$ cat config.mk
export PLATFORM = ihp-sg13g2
export DESIGN_NAME = ghost_chaser
export DESIGN_NICKNAME = d
export VERILOG_FILES = /design/src/rtl/ghost_chaser.sv
export SDC_FILE = /design/constraint.sdc
export NUM_CORES = 1
export LEC_CHECK = 0
export BUFFER_PORTS_ARGS = -buffer_cell sg13g2_buf_2
export CAP_MARGIN = 20
export CELL_PAD_IN_SITES_DETAIL_PLACEMENT = 1
export CELL_PAD_IN_SITES_GLOBAL_PLACEMENT = 1
export CORE_MARGIN = 25
export CORE_UTILIZATION = 44
export DETAILED_ROUTE_END_ITERATION = 8
export PLACE_DENSITY_LB_ADDON = 0.25
export RECOVER_POWER = 100
export SYNTH_ARGS = -nofsm -noshare
export SYNTH_HDL_FRONTEND = slang
export SYNTH_SLANG_ARGS = --single-unit
$ cat constraint.sdc
create_clock -name frame_clk -period 4.55 [get_ports frame_clk]
set_input_delay 0.91 -clock frame_clk [delete_from_list [all_inputs] [get_ports frame_clk]]
set_output_delay 0.91 -clock frame_clk [all_outputs]
set_load 0.1 [all_outputs]
$ cat src/rtl/ghost_chaser.sv
// Single-ghost movement controller: cage hold, cage exit, chase/scatter steering
// toward a target with wall avoidance, tunnel wrap and the registered Kill flag.
module ghost_chaser #(
  parameter int Ghost_X_Start  = 320,
  parameter int Ghost_Y_Start  = 240,
  parameter int Exit_Y         = 206,
  parameter int Cage_Frames    = 120,
  parameter int Chase_Frames   = 600,
  parameter int Scatter_Frames = 180,
  parameter int Scatter_X      = 136,
  parameter int Scatter_Y      = 40,
  parameter int Kill_Dist      = 6,
  parameter int Ghost_Size     = 8
) (
  input  logic       frame_clk,
  input  logic       Reset,
  input  logic [9:0] BallX,
  input  logic [9:0] BallY,
  input  logic [3:0] Ghost_No_Move,
  output logic [9:0] GhostX,
  output logic [9:0] GhostY,
  output logic [9:0] GhostS,
  output logic [1:0] Ghost_Dir,
  output logic [2:0] Ghost_Mode,
  output logic       Kill
);

  localparam int DATA_W = 10;
  localparam logic [DATA_W-1:0] WRAP_LO = 10'd120;
  localparam logic [DATA_W-1:0] WRAP_HI = 10'd520;

  localparam logic [1:0] DIR_UP    = 2'd0;
  localparam logic [1:0] DIR_DOWN  = 2'd1;
  localparam logic [1:0] DIR_LEFT  = 2'd2;
  localparam logic [1:0] DIR_RIGHT = 2'd3;

  typedef enum logic [2:0] {
    CAGED   = 3'd0,
    EXIT    = 3'd1,
    CHASE   = 3'd2,
    SCATTER = 3'd3,
    CAUGHT  = 3'd4
  } state_t;

  state_t            state_q, state_d;
  logic [DATA_W-1:0] cnt_q, cnt_d;
  logic [DATA_W-1:0] x_q, x_d;
  logic [DATA_W-1:0] y_q, y_d;
  logic [1:0]        dir_q, dir_d;
  logic              kill_q, kill_d;

  logic [DATA_W-1:0]        tx, ty;
  logic signed [DATA_W:0]   dx, dy, kdx, kdy;
  logic [DATA_W:0]          adx, ady;
  logic [1:0]               pri, sec, rev, mv_dir;
  logic                     mv_en, near, mode_switch;

  function automatic logic [DATA_W:0] abs11(input logic signed [DATA_W:0] v);
    return v[DATA_W] ? $unsigned(-v) : $unsigned(v);
  endfunction

  // Ghost_No_Move is packed {up,down,left,right}, so direction d maps to bit 3-d.
  function automatic logic is_blocked(input logic [3:0] nm, input logic [1:0] d);
    return nm[2'd3 - d];
  endfunction

  always_comb begin
    tx  = (state_q == SCATTER) ? 10'(Scatter_X) : BallX;
    ty  = (state_q == SCATTER) ? 10'(Scatter_Y) : BallY;
    dx  = $signed({1'b0, tx}) - $signed({1'b0, x_q});
    dy  = $signed({1'b0, ty}) - $signed({1'b0, y_q});
    kdx = $signed({1'b0, BallX}) - $signed({1'b0, x_q});
    kdy = $signed({1'b0, BallY}) - $signed({1'b0, y_q});
    adx = abs11(dx);
    ady = abs11(dy);
    rev = dir_q ^ 2'b01;

    if (adx >= ady) begin
      pri = dx[DATA_W] ? DIR_LEFT : DIR_RIGHT;
      sec = dy[DATA_W] ? DIR_UP   : DIR_DOWN;
    end else begin
      pri = dy[DATA_W] ? DIR_UP   : DIR_DOWN;
      sec = dx[DATA_W] ? DIR_LEFT : DIR_RIGHT;
    end

    // Reversing is only a last resort; current direction is never its own reverse.
    mv_en  = 1'b1;
    mv_dir = pri;
    if (dx == '0 && dy == '0)                              mv_en  = 1'b0;
    else if (pri != rev && !is_blocked(Ghost_No_Move, pri)) mv_dir = pri;
    else if (sec != rev && !is_blocked(Ghost_No_Move, sec)) mv_dir = sec;
    else if (!is_blocked(Ghost_No_Move, dir_q))             mv_dir = dir_q;
    else if (!is_blocked(Ghost_No_Move, rev))               mv_dir = rev;
    else                                                    mv_en  = 1'b0;

    near = (abs11(kdx) <= 11'(Kill_Dist)) && (abs11(kdy) <= 11'(Kill_Dist));
    mode_switch = (state_q == CHASE   && cnt_q == 10'(Chase_Frames - 1)) ||
                  (state_q == SCATTER && cnt_q == 10'(Scatter_Frames - 1));

    state_d = state_q;
    cnt_d   = cnt_q;
    x_d     = x_q;
    y_d     = y_q;
    dir_d   = dir_q;
    kill_d  = kill_q;

    unique case (state_q)
      CAGED: begin
        if (cnt_q == 10'(Cage_Frames - 1)) begin
          state_d = EXIT;
          cnt_d   = '0;
        end else begin
          cnt_d = cnt_q + 10'd1;
        end
      end
      EXIT: begin
        y_d   = y_q - 10'd1;
        dir_d = DIR_UP;
        if (y_q == 10'(Exit_Y + 1)) begin
          state_d = CHASE;
          cnt_d   = '0;
        end
      end
      CHASE, SCATTER: begin
        if (near) begin
          kill_d  = 1'b1;
          state_d = CAUGHT;
        end else if (mode_switch) begin
          state_d = (state_q == CHASE) ? SCATTER : CHASE;
          cnt_d   = '0;
          dir_d   = rev;
        end else begin
          cnt_d = cnt_q + 10'd1;
          if (x_q < WRAP_LO)      x_d = WRAP_HI;
          else if (x_q > WRAP_HI) x_d = WRAP_LO;
          else if (mv_en) begin
            dir_d = mv_dir;
            case (mv_dir)
              DIR_UP:   y_d = y_q - 10'd1;
              DIR_DOWN: y_d = y_q + 10'd1;
              DIR_LEFT: x_d = x_q - 10'd1;
              default:  x_d = x_q + 10'd1;
            endcase
          end
        end
      end
      CAUGHT: begin
      end
      default: state_d = CAGED;
    endcase
  end

  always_ff @(posedge frame_clk) begin
    if (Reset) begin
      state_q <= CAGED;
      cnt_q   <= '0;
      x_q     <= 10'(Ghost_X_Start);
      y_q     <= 10'(Ghost_Y_Start);
      dir_q   <= DIR_UP;
      kill_q  <= 1'b0;
    end else begin
      state_q <= state_d;
      cnt_q   <= cnt_d;
      x_q     <= x_d;
      y_q     <= y_d;
      dir_q   <= dir_d;
      kill_q  <= kill_d;
    end
  end

  assign GhostX     = x_q;
  assign GhostY     = y_q;
  assign GhostS     = 10'(Ghost_Size);
  assign Ghost_Dir  = dir_q;
  assign Ghost_Mode = state_q;
  assign Kill       = kill_q;

endmodule

==> impl_metrics.json, run 1 <==
{
  "irDropWorstVdd_mv": 2.133,
  "max_stage_delay_ns": 0.22,
  "track_usage": 0.09531,
  "antenna_found_initial": 0,
  "ant_nets": 0,
  "dieArea_um2": 51620,
  "drv_fanout": 0,
  "fin_area_um2": 15040,
  "wl_per_cell_um": 27.40,
  "fin_crit_sh": 0.9837,
  "cp.arrival_ns": 4.53,
  "clock_sinks": 36,
  "syn_area_per_cell_um2": 11.42,
  "synth_warnings": 1,
  "taps": 0,
  "core-area_um2": 30710,
  "std_cell_rows": 46,
  "path_common_cell": "buf_1",
  "yosysTopAreaCellShare": 0.1277,
  "gp_congestion": 0.5249,
  "finalCriticalPeriod_ns": 4.476,
  "cp_max_fo": 7,
  "setup_tns_ns": 0,
  "slowest_stage": "a221oi_1",
  "hold_slack_ns": 0.3069,
  "r2r-start": "Ghost_Mode[2]$_SDFFE_PP0P_",
  "multiInputGateArea_um2": 10230,
  "hold_viol": 0,
  "die_h_um": 227.2,
  "grt_overflow": 0,
  "drt_drc_violations_left": 0,
  "die_w_um": 227.2,
  "vias_per_cell": 6.648,
  "dp.cells": 1339,
  "cts_tree": "done",
  "fillers": 2511,
  "synth_area_um2": 13810,
  "syn_to_final_growth_pct": 8.852,
  "path_class": "in -> reg",
  "ys_seq_elements": 36,
  "synth_area_leaders": "dfrbpq_1, o21ai_1, nand2_1, a21oi_1, nor2_1",
  "cp_top_family": "buffers and inverters",
  "wl_metal3_um": 15560,
  "ys_types": 49,
  "grt_setup_unrepaired": "true",
  "initial_core_util": 0.4498,
  "cts_buffer_depth": 2,
  "startpoint": "BallX[5]",
  "htree_levels": 3,
  "endpoint_kind": "flop",
  "io_pins": 62,
  "fin_skew_ns": 0.005822,
  "ys_seq_area_frac": 0.1277,
  "grt_pass1_vias": 9082,
  "final_cells": 1412,
  "numCtsBuffers": 9,
  "port_buffers": 51,
  "clk_pin_slew_ns": 0.03,
  "grt_start_max_net_pins": 9,
  "n_antenna_cell": 0,
  "register_area_um2": 1764,
  "wirelength_um": 38680,
  "synth_commonest_cells": "nand2_1, o21ai_1, nor2_1",
  "total_power_mw": 1.110,
  "maxSlewHeadroom": 0.8153,
  "insertion_delay_ns": 0.18,
  "cap_violations": 0,
  "synthCells": 1210,
  "p_per_area_nw_per_um2": 73.80,
  "root_buffer": "buf_8",
  "vias": 9387,
  "setup_violations": 0,
  "synth.most_common_cell": "nand2_1",
  "worstSetupStartpointType": "input pin",
  "first_pass_iters": 5,
  "wl_metal4_um": 2172,
  "hold_class": "reg -> reg",
  "synth_top_area_cell": "dfrbpq_1",
  "status": "completed",
  "crit_buf_inv": 27,
  "fmax_ghz": 0.2234,
  "cp_data_required_time_ns": 4.61,
  "slew_violations": 0,
  "min_from": "Kill$_SDFFE_PP0P_",
  "tightest_slew_ns": 0.4630,
  "place.detailed.hpwl_um": 31170,
  "drive_gt1_frac": 0.08286,
  "synth_top_flop_cell": "dfrbpq_1",
  "grt_pass1_wl_um": 59220,
  "drt_iter0_drc": 642,
  "placed_area_um2": 14250,
  "nets": 1436,
  "p_leak_nw": 873.7,
  "metal2_length_um": 20950,
  "holdBufCountCts": 0
}
[placed cells by master, fill, tap and decap left out, types with 43 or more instances in the layout]
master,n
buf_1,210
nand2_1,114
o21ai_1,110
nor2_1,100
a21oi_1,91
nand3_1,52
inv_1,48
xnor2_1,48
a221oi_1,47
buf_2,47
nor3_1,43
and2_1,43
[worst min-delay path, stage by stage (launching register included)]
cell      delay (ns)
dfrbpq_1        0.18
nor2_1          0.06
nor2_1          0.03
[cells by family (layout without fill, tap and decap cells)]
kind of cell	count (synthesis)	in the layout	share of synthesized area
muxes	28	28	0.03691
AOI/OAI and AO/OA	304	304	0.2302
DFF	36	36	0.1277
and+or+nand+nor	602	602	0.4032
other	2	46	0.001051
buffers and inverters	174	332	0.1337
xor gates and xnor gates	64	64	0.06725
[routing by layer]
layer	track usage	part of all wire	vias to the layer above
Metal1	-	-	4640
Metal4	0.002719	0.056	2
Metal3	0.1392	0.40	301
Metal5	0	0.00010	-
Metal2	0.2518	0.54	4444
[through the flow]
stage                     setup slack (ns)    util
after floorplan                     0.2203       -
after global placement             0.06471  0.4641
after detailed placement           -0.1085  0.4641
after CTS                          0.08069  0.4717
after global routing               -0.2896  0.4896
final                              0.07395  0.4896
[final cells by class]
cell class,instances,share of cell area
sequential,36,0.1173
timing repair buffer,268,0.1448
inverter,51,0.01979
clock inverter,4,0.001448
multi-input combinational,998,0.6804
tie,46,0.02220
clock buffer,9,0.01412
[timing repair]
action / 4_1_cts / 5_1_grt
endpoints found under the setup margin: 0 / 26
setup buffers: 0 / 60
gates resized for setup: 0 / 27
hold endpoints to repair: 0 / 0
[sequential cells by signal, indices dropped and copies added, names as in the netlist]
name / count
cnt_q: 10
Ghost_Dir: 2
Kill: 1
GhostX: 10
GhostY: 10
Ghost_Mode: 3
[report_power, final]
group          total (mW)  internal [mW]  switching (mW)
Combinational       0.430          0.177           0.253
Sequential          0.425          0.423         0.00191
Clock               0.254          0.148           0.105
Total                1.11          0.748           0.361
[final timing paths]
kind	to	slack (ns)	depth (start not counted)
max	GhostY[3]$_SDFFE_PP0P_	0.07	40
min	Kill$_SDFFE_PP0P_	0.31	2
max reg2reg	GhostX[7]$_SDFFE_PP0P_	0.34	26
min reg2reg	Kill$_SDFFE_PP0P_	0.31	2
(Power assumes the default switching activity.)
==> run 2, diff against run 1 <==
==> constraint.sdc (replaced) <==
create_clock -name frame_clk -period 4.55 [get_ports frame_clk]
set_input_delay 0.2275 -clock frame_clk [delete_from_list [all_inputs] [get_ports frame_clk]]
set_output_delay 0.2275 -clock frame_clk [all_outputs]
set_load 0.1 [all_outputs]
==> run 2 against run 1 <==
  * Worst setup slack better by 0.18 ns
  * Global-route usage is 0.24 points lower
  * Final cell count is 6.7% lower
  * Critical endpoint is now GhostY[5]$_SDFFE_PP1P_
  * Highest routed layer unchanged
==> impl_metrics.json, run 2 (synthesis results as in run 1) <==
{
  "multiInputGateArea_um2": 10220,
  "slew_violations": 0,
  "drive_gt1_frac": 0.07132,
  "numCtsBuffers": 9,
  "p_leak_nw": 929.0,
  "first_pass_iters": 4,
  "initial_core_util": 0.4498,
  "ant_nets": 0,
  "vias": 8906,
  "drt_iter0_drc": 635,
  "nets": 1342,
  "dieArea_um2": 51620,
  "irDropWorstVdd_mv": 2.906,
  "root_buffer": "buf_8",
  "status": "completed",
  "grt_overflow": 0,
  "tightest_slew_ns": 0.4408,
  "fin_area_um2": 14200,
  "gp_congestion": 0.5089,
  "setup_tns_ns": 0,
  "place.detailed.hpwl_um": 30350,
  "fmax_ghz": 0.2328,
  "std_cell_rows": 46,
  "layout_commonest_cell": "buf_1",
  "wl_per_cell_um": 27.79,
  "grt_start_max_net_pins": 9,
  "slowest_stage": "or4_2",
  "port_buffers": 51,
  "insertion_delay_ns": 0.18,
  "n_antenna_cell": 0,
  "fillers": 2510,
  "endpoint_kind": "flop",
  "register_area_um2": 1764,
  "cp_max_fo": 8,
  "io_pins": 62,
  "die_h_um": 227.2,
  "grt_setup_unrepaired": "false",
  "track_usage": 0.09289,
  "cts_tree": "done",
  "clock_sinks": 36,
  "fin_skew_ns": 0.002368,
  "taps": 0,
  "grt_pass1_wl_um": 57690,
  "placed_area_um2": 13890,
  "cap_violations": 0,
  "path_class": "reg -> reg",
  "cp_data_required_time_ns": 4.61,
  "drt_drc_violations_left": 0,
  "hold_class": "reg -> reg",
  "worstSetupStartpointType": "flop",
  "fin_crit_sh": 0.9442,
  "core-area_um2": 30710,
  "drv_fanout": 0,
  "max_stage_delay_ns": 0.28,
  "holdBufCountCts": 0,
  "cp.arrival_ns": 4.35,
  "place_ws_ns": 0.1639,
  "path_common_cell": "o21ai_1",
  "antenna_found_initial": 0,
  "wirelength_um": 36620,
  "total_power_mw": 1.073,
  "mostFrequentLayoutCells": "buf_1, nand2_1, o21ai_1",
  "hold_viol": 0,
  "timing.final.ws_setup_ns": 0.2539,
  "finalCriticalPeriod_ns": 4.296,
  "vias_per_cell": 6.757,
  "htree_levels": 3,
  "die_w_um": 227.2,
  "syn_to_final_growth_pct": 2.784,
  "clk_pin_slew_ns": 0.03,
  "cts_buffer_depth": 2,
  "p_per_area_nw_per_um2": 75.58,
  "grt_pass1_vias": 9003,
  "setup_violations": 0,
  "maxSlewHeadroom": 0.8242
}
run 2: cell count changes in the layout (fill, tap and decap cells not counted), moves of 2 or more:
cell     change
buf_2       -10
buf_8        -4
nor2b_2      -3
nor2b_1      +3
buf_4        -2
buf_1       -77
run 2: layout make-up:
type | count | area share
clock buffer | 9 | 0.01495
clock inverter | 4 | 0.001533
inverter | 51 | 0.02057
multi-input combinational | 998 | 0.7195
sequential | 36 | 0.1242
tie | 46 | 0.02351
timing repair buffer | 174 | 0.09571
run 2: what timing repair did:
item                       4_1_cts  5_1_grt
setup buffers                    0       11
setup endpoints to repair        0       29
resized for setup                0        7
run 2: worst max-delay path, delay by kind of cell (launching register included):
kind	cells	cell delay, ns
AOI/OAI and AO/OA	8	1.31
xor gates and xnor gates	3	0.45
DFF	1	0.27
and+or+nand+nor	9	1.41
buffers and inverters	5	0.72
run 2: stage by stage:
step / util / instances / hold WS (ns)
floorplan: - / 1254 / 0.2977
CTS: 0.4600 / 1307 / 0.3072
global route: 0.4623 / 1318 / 0.3116
detailed placement: 0.4524 / 1294 / 0.2991
global placement: 0.4524 / 1294 / 0.2988
finish: 0.4623 / 1318 / 0.3013
run 2: metal layers:
metal / GRT usage / vias up / routed length, um
Metal1: - / 4443 / -
Metal2: 0.2405 / 4231 / 19710
Metal3: 0.1395 / 230 / 15380
Metal4: 0.002634 / 2 / 1524
Metal5: 0 / - / 2
run 2: power breakdown:
part / internal (mW) / switching, mW
Combinational: 0.152 / 0.245
Sequential: 0.423 / 0.00212
Clock: 0.148 / 0.102
run 2: worst paths after layout:
path	start	to	slack [ns]	cells past startpoint
setup / recovery	GhostX[1]$_SDFFE_PP0P_	GhostY[5]$_SDFFE_PP1P_	0.25	25
hold / removal	Kill$_SDFFE_PP0P_	Kill$_SDFFE_PP0P_	0.30	2
setup reg to reg	GhostX[1]$_SDFFE_PP0P_	GhostY[5]$_SDFFE_PP1P_	0.25	25
hold reg to reg	Kill$_SDFFE_PP0P_	Kill$_SDFFE_PP0P_	0.30	2
